## src/rtl/sequence_controller.sv

```systemverilog
// sequence_controller: round-based memory game sequencer.
// Replays the first round+1 ROM entries on the LEDs (P_SHOW cycles lit,
// P_GAP cycles blank each), then checks the player's presses against the
// same entries. Advances rounds until the last one is cleared (win) or a
// wrong press is seen (lose).
// Optional feature macro: SEQCTRL_TIMEOUT_EN -- when defined, each press in
// the USER phase must arrive within P_TIMEOUT cycles or the game is lost.
module sequence_controller #(
  parameter int P_ADDR    = 4,
  parameter int P_DATA    = 4,
  parameter int P_ROUNDS  = 16,
  parameter int P_SHOW    = 50,
  parameter int P_GAP     = 10,
  parameter int P_TIMEOUT = 500
) (
  input  logic              clk,
  input  logic              R,
  input  logic              start,
  input  logic [P_DATA-1:0] btn,
  input  logic [P_DATA-1:0] rom_data,
  output logic [P_ADDR-1:0] rom_addr,
  output logic [P_DATA-1:0] leds,
  output logic [P_ADDR-1:0] round,
  output logic              busy,
  output logic              win,
  output logic              lose
);

  // Timer must hold the largest terminal count of any phase.
  localparam int MAX_SG = (P_SHOW > P_GAP) ? P_SHOW : P_GAP;
  localparam int MAX_T  = (MAX_SG > P_TIMEOUT) ? MAX_SG : P_TIMEOUT;
  localparam int TW     = (MAX_T < 2) ? 1 : $clog2(MAX_T);

  localparam logic [TW-1:0]     SHOW_LAST  = TW'(P_SHOW - 1);
  localparam logic [TW-1:0]     GAP_LAST   = TW'(P_GAP - 1);
  localparam logic [TW-1:0]     TIMER_ONE  = TW'(1);
  localparam logic [P_ADDR-1:0] LAST_ROUND = P_ADDR'(P_ROUNDS - 1);
  localparam logic [P_ADDR-1:0] ADDR_ONE   = P_ADDR'(1);
`ifdef SEQCTRL_TIMEOUT_EN
  localparam logic [TW-1:0]     TO_LAST    = TW'(P_TIMEOUT - 1);
`endif

  typedef enum logic [2:0] {
    ST_IDLE,
    ST_SHOW,
    ST_GAP,
    ST_USER,
    ST_WIN,
    ST_LOSE
  } state_t;

  state_t            state_q;
  logic [P_ADDR-1:0] round_q;
  logic [P_ADDR-1:0] step_q;
  logic [TW-1:0]     timer_q;

  // Game FSM: playback timing, press checking and round progression.
  always_ff @(posedge clk) begin
    if (!R) begin
      state_q <= ST_IDLE;
      round_q <= '0;
      step_q  <= '0;
      timer_q <= '0;
    end else begin
      case (state_q)
        ST_IDLE, ST_WIN, ST_LOSE: begin
          // Terminal states keep round/step for inspection until restart.
          if (start) begin
            round_q <= '0;
            step_q  <= '0;
            timer_q <= '0;
            state_q <= ST_SHOW;
          end
        end

        ST_SHOW: begin
          if (timer_q == SHOW_LAST) begin
            timer_q <= '0;
            state_q <= ST_GAP;
          end else begin
            timer_q <= timer_q + TIMER_ONE;
          end
        end

        ST_GAP: begin
          if (timer_q == GAP_LAST) begin
            timer_q <= '0;
            if (step_q == round_q) begin
              step_q  <= '0;
              state_q <= ST_USER;
            end else begin
              step_q  <= step_q + ADDR_ONE;
              state_q <= ST_SHOW;
            end
          end else begin
            timer_q <= timer_q + TIMER_ONE;
          end
        end

        ST_USER: begin
          if (btn != '0) begin
            // Exact compare also rejects any multi-hot press.
            if (btn != rom_data) begin
              state_q <= ST_LOSE;
            end else begin
              timer_q <= '0;
              if (step_q != round_q) begin
                step_q <= step_q + ADDR_ONE;
              end else if (round_q == LAST_ROUND) begin
                state_q <= ST_WIN;
              end else begin
                round_q <= round_q + ADDR_ONE;
                step_q  <= '0;
                state_q <= ST_SHOW;
              end
            end
`ifdef SEQCTRL_TIMEOUT_EN
          end else if (timer_q == TO_LAST) begin
            state_q <= ST_LOSE;
          end else begin
            timer_q <= timer_q + TIMER_ONE;
`endif
          end
        end

        default: begin
          state_q <= ST_IDLE;
          round_q <= '0;
          step_q  <= '0;
          timer_q <= '0;
        end
      endcase
    end
  end

  // Output decode: everything except leds comes straight from registers.
  assign rom_addr = step_q;
  assign round    = round_q;
  assign busy     = (state_q == ST_SHOW) || (state_q == ST_GAP);
  assign win      = (state_q == ST_WIN);
  assign lose     = (state_q == ST_LOSE);
  assign leds     = (state_q == ST_SHOW) ? rom_data : '0;

endmodule

```

## config.mk

```make
export PLATFORM = ihp-sg13g2
export DESIGN_NAME = sequence_controller
export DESIGN_NICKNAME = d
export VERILOG_FILES = /design/src/rtl/sequence_controller.sv
export SDC_FILE = /design/constraint.sdc
export NUM_CORES = 1
export LEC_CHECK = 0
export ABC_CLOCK_PERIOD_IN_PS = 2000
export BUFFER_PORTS_ARGS = -buffer_cell sg13g2_buf_4
export CAP_MARGIN = 20
export CORE_MARGIN = 22
export CORE_UTILIZATION = 38
export DETAILED_ROUTE_END_ITERATION = 6
export PLACE_DENSITY = 0.55
export SYNTH_ARGS = -nofsm -noshare
export SYNTH_HDL_FRONTEND = slang
export SYNTH_SLANG_ARGS = --single-unit
```

## constraint.sdc

```tcl
create_clock -name clk -period 2 [get_ports clk]
set_input_delay 0.2 -clock clk [delete_from_list [all_inputs] [get_ports clk]]
set_output_delay 0.2 -clock clk [all_outputs]
set_load 0.05 [all_outputs]
```

==> flow_metrics.py, run 1 <==
metrics = {
    "floorplan": {
        "die_x_um": 124,
        "die-area_mm2": 0.0154,
        "die_h_um": 124,
        "io_pins": 26,
        "coreArea_mm2": 0.00602,
        "tap_cells": 0,
        "num_rows": 20,
        "start_util": 0.403,
    },
    "yosys": {
        "synth_top_area_share": 0.403,
        "yosysSeqAreaShare": 0.403,
        "syn_inst": 165,
        "synth_cell_types": 26,
        "yosys.area.top_type": "dfrbpq_1",
        "synth_area_mm2": 0.00243,
        "ys_warn_count": 1,
        "avgSynthCellArea_um2": 14.7,
        "synth_seq_cells": 20,
        "synth_area_leaders": "dfrbpq_1 40%, xor2_1 6.6%, a21oi_1 5.2%",
    },
    "timing": {
        "max_slew_margin": 0.836,
        "setup_viol": 0,
        "final_hold_viol_count": 0,
        "rsz0062_at_grt": "no",
        "post-route-period-util": 0.778,
        "skew_ns": 0.00654,
        "finalSetupTns_ns": 0,
        "drv_fanout": 0,
        "slew_viol_final": 0,
        "min_period_ns": 1.56,
        "fmax_mhz": 643,
        "worst_slack_ns": 0.444,
        "tightest_slew_ns": 0.412,
    },
    "pwr": {
        "ir_drop_mv": 2.07,
        "power_uw": 1220,
        "power_density_mw_per_mm2": 408,
        "p_leak_uw": 0.202,
    },
    "critical_path": {
        "cp-end-kind": "register",
        "cp-start-kind": "register",
        "r2r-start": "timer_q[0]",
        "critPathArrivalTime_ns": 1.61,
        "crit_type": "reg -> reg",
        "rr_endpoint": "rom_addr[3]",
        "path_max_fanout": 8,
        "r2r_setup_slack_ns": 0.44,
        "worst-r2r-cell-count": 6,
        "worstPathRequired_ns": 2.06,
    },
    "clocking": {
        "cts_tree": "done",
        "clkTransAtPathRegs_ns": 0.04,
        "cts_buffers": 5,
        "cts_max_path_buffers": 2,
        "cts_resized": 0,
        "clk_latency_ns": 0.19,
        "hold_buffers": 0,
        "cts_root_buf": "buf_4",
        "cts_sinks": 20,
        "htree_levels": 2,
        "cts_setup_buffers": 0,
    },
    "global_routing": {
        "antenna_found_initial": 0,
        "grt_first_pass_wirelength_um": 7700,
        "grt_overflow": 0,
        "grt_pass1_vias": 1270,
        "grt_usage": 0.0437,
        "grt_max_degree": 9,
    },
    "final_layout": {
        "drive_above_1_share": 0.150,
        "final_area_mm2": 0.00298,
        "final_cell_mix": "30 x buf_4, 20 x dfrbpq_1, 20 x tiehi",
        "syn_to_final_growth_pct": 22.9,
        "fin_nets": 227,
        "final_common_cell": "buf_4",
        "diodes": 0,
        "fill_cells": 368,
    },
    "drt": {
        "via_per_inst": 5.71,
        "vias": 1223,
        "wl_per_cell_um": 22.3,
        "wirelength_um": 4760,
        "drt-pass1-iter-count": 4,
        "drt_iter0_drc": 56,
        "drc": 0,
        "drtAntennaViolNets": 0,
    },
    "flow_run": {
        "maxCapViolCount": 0,
    },
    "placed_design": {
        "placed_area_mm2": 0.00291,
        "io_buffers": 25,
        "dp_hpwl_um": 3860,
        "place.gp.congestion": 0.569,
        "pre_cts_slack_ns": 0.297,
    },
    "worst_hold_path": {
        "whs_path_depth": 3,
        "min_from": "R",
        "hold_end": "round[0]",
        "hold_class": "in -> reg",
    },
    "run_status": {
        "status": "completed",
    },
}
where the power goes:
group          internal [µW]  switching, µW
Combinational            163            259
Clock                   92.0           91.3
Sequential               585           29.0
Total                    840            379
critical path, stage by stage, from the launching register on:
cell,delay (ns)
dfrbpq_1,0.23
nor2b_1,0.18
nand4_1,0.17
a21oi_1,0.13
nand4_1,0.38
or4_1,0.27
a21oi_1,0.07
worst max-delay path by stage:
stage / end / cells after the start / slack, ns / from
global placement: rom_addr[3] / 7 / 0.37 / rom_data[0]
floorplan: state_q[2] / 6 / 0.61 / round[1]
finish: rom_addr[3] / 6 / 0.44 / timer_q[0]
global route: rom_addr[3] / 6 / 0.29 / timer_q[0]
detailed placement: rom_addr[3] / 7 / 0.30 / btn[3]
CTS: rom_addr[3] / 6 / 0.44 / timer_q[0]
state kept, by name, summed over array words and instances, names as in the netlist:
signal    cells
timer_q       9
round         4
rom_addr      4
state_q       3
layout make-up:
class                   instances  area (µm²)  area share
flip-flops and latches         20         980       0.328
repair buffers                 30         399       0.134
inverters                       8        43.5      0.0146
multi-input cells             131        1340       0.450
clock buffers                   5        72.6      0.0243
tie cells                      20         145      0.0486
cells by family (layout without fill, tap and decap cells):
group | after synthesis | in the layout | synth area share
other | 1 | 20 | 0.00299
AND/OR/NAND/NOR | 85 | 85 | 0.342
AO/OA/AOI/OAI | 31 | 31 | 0.122
flip-flops | 20 | 20 | 0.403
XOR/XNOR | 15 | 15 | 0.0896
buffers and inverters | 13 | 43 | 0.0403
per-stage QoR:
step	std cells	util	hold WS [ns]
3_3_place_gp	209	0.483	0.325
3_5_place_dp	209	0.483	0.322
6_report	214	0.495	0.186
4_1_cts	214	0.495	0.178
5_1_grt	214	0.495	0.186
2_1_floorplan	184	-	0.287
cells in the mapped netlist, drive strengths merged:
cell type	n
dfrbpq	20
a221oi	2
buf	5
or4	7
tiehi	1
and2	10
nor3	3
inv	8
nand3b	2
nor2b	10
nor2	14
or3	2
o21ai	14
a21oi	14
xor2	11
nand3	6
a21o	1
nor4	4
nand2	9
and3	1
nand4	9
nand2b	8
xnor2	4
routing by layer:
metal	vias up	track usage	wire length [µm]	part of all wire
Metal1	672	-	-	-
Metal2	541	0.108	2470	0.52
Metal3	10	0.0714	2250	0.47
Metal4	0	0	44	0.0092
Metal5	-	0	0	0
Power figures use the tool's default switching activity.
==> run 2, diff against run 1 <==
--- a/config.mk
+++ b/config.mk
@@ -5,13 +5,13 @@
 export SDC_FILE = /design/constraint.sdc
 export NUM_CORES = 1
 export LEC_CHECK = 0
-export ABC_CLOCK_PERIOD_IN_PS = 2000
+export ABC_CLOCK_PERIOD_IN_PS = 1400
 export BUFFER_PORTS_ARGS = -buffer_cell sg13g2_buf_4
 export CAP_MARGIN = 20
 export CORE_MARGIN = 22
 export CORE_UTILIZATION = 38
 export DETAILED_ROUTE_END_ITERATION = 6
-export PLACE_DENSITY = 0.55
+export PLACE_DENSITY = 0.57
 export SYNTH_ARGS = -nofsm -noshare
 export SYNTH_HDL_FRONTEND = slang
 export SYNTH_SLANG_ARGS = --single-unit
==> constraint.sdc (replaced) <==
create_clock -name clk -period 1.4 [get_ports clk]
set_input_delay 0.14 -clock clk [delete_from_list [all_inputs] [get_ports clk]]
set_output_delay 0.14 -clock clk [all_outputs]
set_load 0.05 [all_outputs]
==> run 2 against run 1 <==
Effect of this change:
- die area stayed put
- first-iteration DRC count is 59% higher
- total power is 52% higher
- clock power is 41% higher
- sequential cell count stayed put
==> flow_metrics.py, run 2 (synthesis gave the netlist of run 1 again) <==
metrics = {
    "global_routing": {
        "grt_overflow": 0,
        "grt_usage": 0.0465,
        "antenna_found_initial": 0,
        "grt_max_degree": 9,
        "grt_first_pass_wirelength_um": 8160,
        "grt_pass1_vias": 1315,
    },
    "critical_path": {
        "r2r_setup_slack_ns": 0.08,
        "startpoint": "timer_q[8]",
        "cp-start-kind": "register",
        "rr_endpoint": "rom_addr[0]",
        "endpoint": "rom_addr[0]",
        "cp-end-kind": "register",
        "r2r-start": "timer_q[8]",
        "critPathArrivalTime_ns": 1.39,
        "crit_type": "reg -> reg",
        "worstPathRequired_ns": 1.47,
        "worst-r2r-cell-count": 8,
        "path_max_fanout": 7,
    },
    "final_layout": {
        "diodes": 0,
        "final_common_cell": "buf_4",
        "regMostFlops": "timer_q",
        "fin_nets": 249,
        "drive_above_1_share": 0.199,
        "multi_input_area_mm2": 0.00137,
        "final_area_mm2": 0.00319,
        "syn_to_final_growth_pct": 31.4,
        "largest_reg_flops": 9,
        "final_cell_mix": "31 x buf_4, 22 x buf_1, 20 x tiehi",
        "final_cells": 236,
        "regArea_um2": 991,
        "fill_cells": 356,
    },
    "drt": {
        "drc": 0,
        "vias": 1343,
        "wirelength_um": 5100,
        "drt-pass1-iter-count": 4,
        "wl_per_cell_um": 21.6,
        "drtAntennaViolNets": 0,
        "via_per_inst": 5.69,
        "drt_iter0_drc": 89,
    },
    "timing": {
        "worst_slack_ns": 0.0756,
        "max_slew_margin": 0.909,
        "min_period_ns": 1.32,
        "setup_viol": 0,
        "final_hold_viol_count": 0,
        "skew_ns": 0.00452,
        "post-route-period-util": 0.946,
        "tightest_slew_ns": 0.228,
        "whs_ns": 0.128,
        "slew_viol_final": 0,
        "drv_fanout": 0,
        "fmax_mhz": 755,
    },
    "floorplan": {
        "die_h_um": 124,
        "start_util": 0.403,
        "coreArea_mm2": 0.00602,
        "die_x_um": 124,
        "io_pins": 26,
        "num_rows": 20,
        "tap_cells": 0,
        "die-area_mm2": 0.0154,
    },
    "placed_design": {
        "dp_hpwl_um": 4110,
        "place.gp.congestion": 0.562,
        "placed_area_mm2": 0.00304,
        "pre_cts_slack_ns": 0.0106,
        "io_buffers": 25,
        "dp.cells": 225,
    },
    "clocking": {
        "cts_tree": "done",
        "cts_sinks": 20,
        "htree_levels": 2,
        "cts_buffers": 5,
        "cts_root_buf": "buf_4",
        "clk_latency_ns": 0.19,
        "cts_max_path_buffers": 2,
        "clkTransAtPathRegs_ns": 0.04,
    },
    "pwr": {
        "power_uw": 1850,
        "ir_drop_mv": 4.28,
        "power_density_mw_per_mm2": 580,
        "p_leak_uw": 0.191,
    },
    "worst_hold_path": {
        "hold_class": "in -> reg",
        "min_from": "R",
    },
    "flow_run": {
        "maxCapViolCount": 0,
    },
    "run_status": {
        "status": "completed",
    },
}
## run 2: repair_timing
action                                  in CTS  in global routing
resized for setup                            0                 12
endpoints found under the setup margin       1                 11
setup buffers                                0                  6
pin swaps                                    1                  8
hold buffers                                 0                  0
## run 2: per-stage QoR
| step | TNS (ns) | utilization |
|---|---|---|
| CTS | 0 | 0.516 |
| global route | -0.0130 | 0.530 |
| detailed placement | 0 | 0.504 |
| global placement | 0 | 0.504 |
| floorplan | 0 | - |
| finish | 0 | 0.530 |
## run 2: where the power goes
part / switching [µW] / internal [µW]
clock network: 129 / 131
registers: 25.9 / 838
logic: 413 / 316
total: 568 / 1290
## run 2: cell type report
class,count,area share
inverter,8,0.0136
multi-input combinational,131,0.428
clock buffer,5,0.0227
tie,20,0.0455
timing repair buffer,52,0.180
sequential,20,0.310
## run 2: how the worst min path moves through the flow
stage          slack [ns]          to  depth (start not counted)
3_3_place_gp         0.33  timer_q[1]                          2
5_1_grt              0.13    round[0]                          3
4_1_cts              0.13    round[0]                          3
2_1_floorplan        0.23    round[0]                          2
3_5_place_dp         0.33    round[0]                          3
6_report             0.13    round[0]                          3
## run 2: critical path, stage by stage (launching register included)
cell,delay (ns)
dfrbpq_2,0.20
nor4_2,0.16
nand4_1,0.21
a21oi_1,0.11
nand4_1,0.12
buf_2,0.14
buf_1,0.09
nor4_2,0.09
nand2b_1,0.10
## run 2: metal layers
layer	routed length [µm]	vias up	GRT usage
Metal5	0	-	0
Metal4	114	0	0
Metal3	2260	26	0.0739
Metal2	2720	599	0.117
Metal1	-	718	-
==> run 3, diff against run 2 <==
--- a/config.mk
+++ b/config.mk
@@ -12,6 +12,7 @@
 export CORE_UTILIZATION = 38
 export DETAILED_ROUTE_END_ITERATION = 6
 export PLACE_DENSITY = 0.57
+export RECOVER_POWER = 100
 export SYNTH_ARGS = -nofsm -noshare
 export SYNTH_HDL_FRONTEND = slang
 export SYNTH_SLANG_ARGS = --single-unit
==> run 3 against run 2 <==
Effect of this change:
- total power decreased by 1.3%
- design area shrank 3.0%
- critical endpoint unchanged
- clock power barely moved
- core utilization down 1.6 points
- cell count is the same
==> flow_metrics.py, run 3 (synthesis gave the netlist of run 1 again) <==
metrics = {
    "floorplan": {
        "die-area_mm2": 0.0154,
        "start_util": 0.403,
        "io_pins": 26,
        "die_h_um": 124,
        "coreArea_mm2": 0.00602,
        "num_rows": 20,
        "tap_cells": 0,
        "die_x_um": 124,
    },
    "drt": {
        "metal4_length_um": 96,
        "via_per_inst": 5.68,
        "wl_metal2_um": 2740,
        "wl_metal3_um": 2290,
        "wirelength_um": 5120,
        "vias": 1341,
        "drtAntennaViolNets": 0,
        "drt-pass1-iter-count": 4,
        "drt_iter0_drc": 99,
        "wl_per_cell_um": 21.7,
        "drc": 0,
    },
    "clocking": {
        "cts_buffers": 5,
        "clk_latency_ns": 0.19,
        "htree_levels": 2,
        "cts_sinks": 20,
        "clkTransAtPathRegs_ns": 0.04,
        "cts_tree": "done",
        "cts_max_path_buffers": 2,
        "cts_root_buf": "buf_4",
    },
    "worst_hold_path": {
        "hold_class": "in -> reg",
        "whs_path_depth": 3,
    },
    "placed_design": {
        "place.gp.congestion": 0.562,
        "dp.cells": 225,
        "dp_hpwl_um": 4110,
        "pre_cts_slack_ns": 0.0106,
        "io_buffers": 25,
    },
    "final_layout": {
        "final_common_cell": "buf_1",
        "largest_reg_flops": 9,
        "syn_to_final_growth_pct": 27.5,
        "final_cells": 236,
        "fin_nets": 249,
        "regMostFlops": "timer_q",
        "diodes": 0,
        "final_cell_mix": "33 x buf_1, 20 x tiehi, 17 x buf_4",
        "drive_above_1_share": 0.153,
    },
    "pwr": {
        "ir_drop_mv": 3.92,
        "power_density_mw_per_mm2": 591,
        "p_leak_uw": 0.193,
    },
    "timing": {
        "whs_ns": 0.128,
        "tightest_slew_ns": 0.231,
        "finalSetupTns_ns": 0,
        "min_period_ns": 1.32,
        "drv_fanout": 0,
        "setup_viol": 0,
        "fmax_mhz": 756,
        "max_slew_margin": 0.908,
        "final_hold_viol_count": 0,
        "skew_ns": 0.00542,
        "post-route-period-util": 0.945,
        "slew_viol_final": 0,
        "worst_slack_ns": 0.0767,
    },
    "critical_path": {
        "cp-start-kind": "register",
        "critPathArrivalTime_ns": 1.39,
        "path_max_fanout": 7,
        "worst-r2r-cell-count": 8,
        "worstPathRequired_ns": 1.47,
        "crit_type": "reg -> reg",
        "cp-end-kind": "register",
    },
    "run_status": {
        "status": "completed",
    },
    "global_routing": {
        "grt_usage": 0.0465,
        "grt_max_degree": 9,
        "grt_pass1_vias": 1315,
        "antenna_found_initial": 0,
        "grt_first_pass_wirelength_um": 8160,
        "grt_overflow": 0,
    },
    "flow_run": {
        "maxCapViolCount": 0,
    },
}
## run 3: critical path, stage by stage (launching register included)
cell,delay [ns]
dfrbpq_2,0.20
nor4_2,0.16
nand4_1,0.21
a21oi_1,0.11
nand4_1,0.12
buf_2,0.14
buf_1,0.09
nor4_2,0.09
nand2b_1,0.10
## run 3: routing by layer
layer	up-vias	track usage	part of all wire
Metal5	-	0	0
Metal4	0	0	0.019
Metal3	22	0.0739	0.45
Metal2	601	0.117	0.53
Metal1	718	-	-
## run 3: where the power goes
group          internal, µW  switching, µW
Clock                   131            130
Sequential              838           25.4
Combinational           291            413
## run 3: worst paths after layout
path | startpoint | end | slack [ns]
worst max-delay path | timer_q[8] | rom_addr[0] | 0.08
worst min-delay path | R | round[0] | 0.13
worst max register to register | timer_q[8] | rom_addr[0] | 0.08
worst min register to register | timer_q[1] | timer_q[1] | 0.34
## run 3: per-stage QoR
step	power, µW	cell area [µm²]	util
after floorplan	1330	2570	-
after global placement	1540	3040	0.504
after detailed placement	1550	3040	0.504
after CTS	1820	3110	0.516
after global routing	1940	3100	0.514
final	1830	3100	0.514
## run 3: repair_timing
item                       in CTS  in global routing
hold buffers                    0                  0
resized for setup               0                 12
setup buffers                   0                  6
pin swaps                       1                  8
setup endpoints to repair       1                 11
## run 3: final cells by class
class / instances / area [µm²]
clock buffers: 5 / 72.6
fillers: 367 / 2930
inverters: 8 / 43.5
multi-input cells: 131 / 1370
flip-flops and latches: 20 / 991
tie cells: 20 / 145
repair buffers: 52 / 477
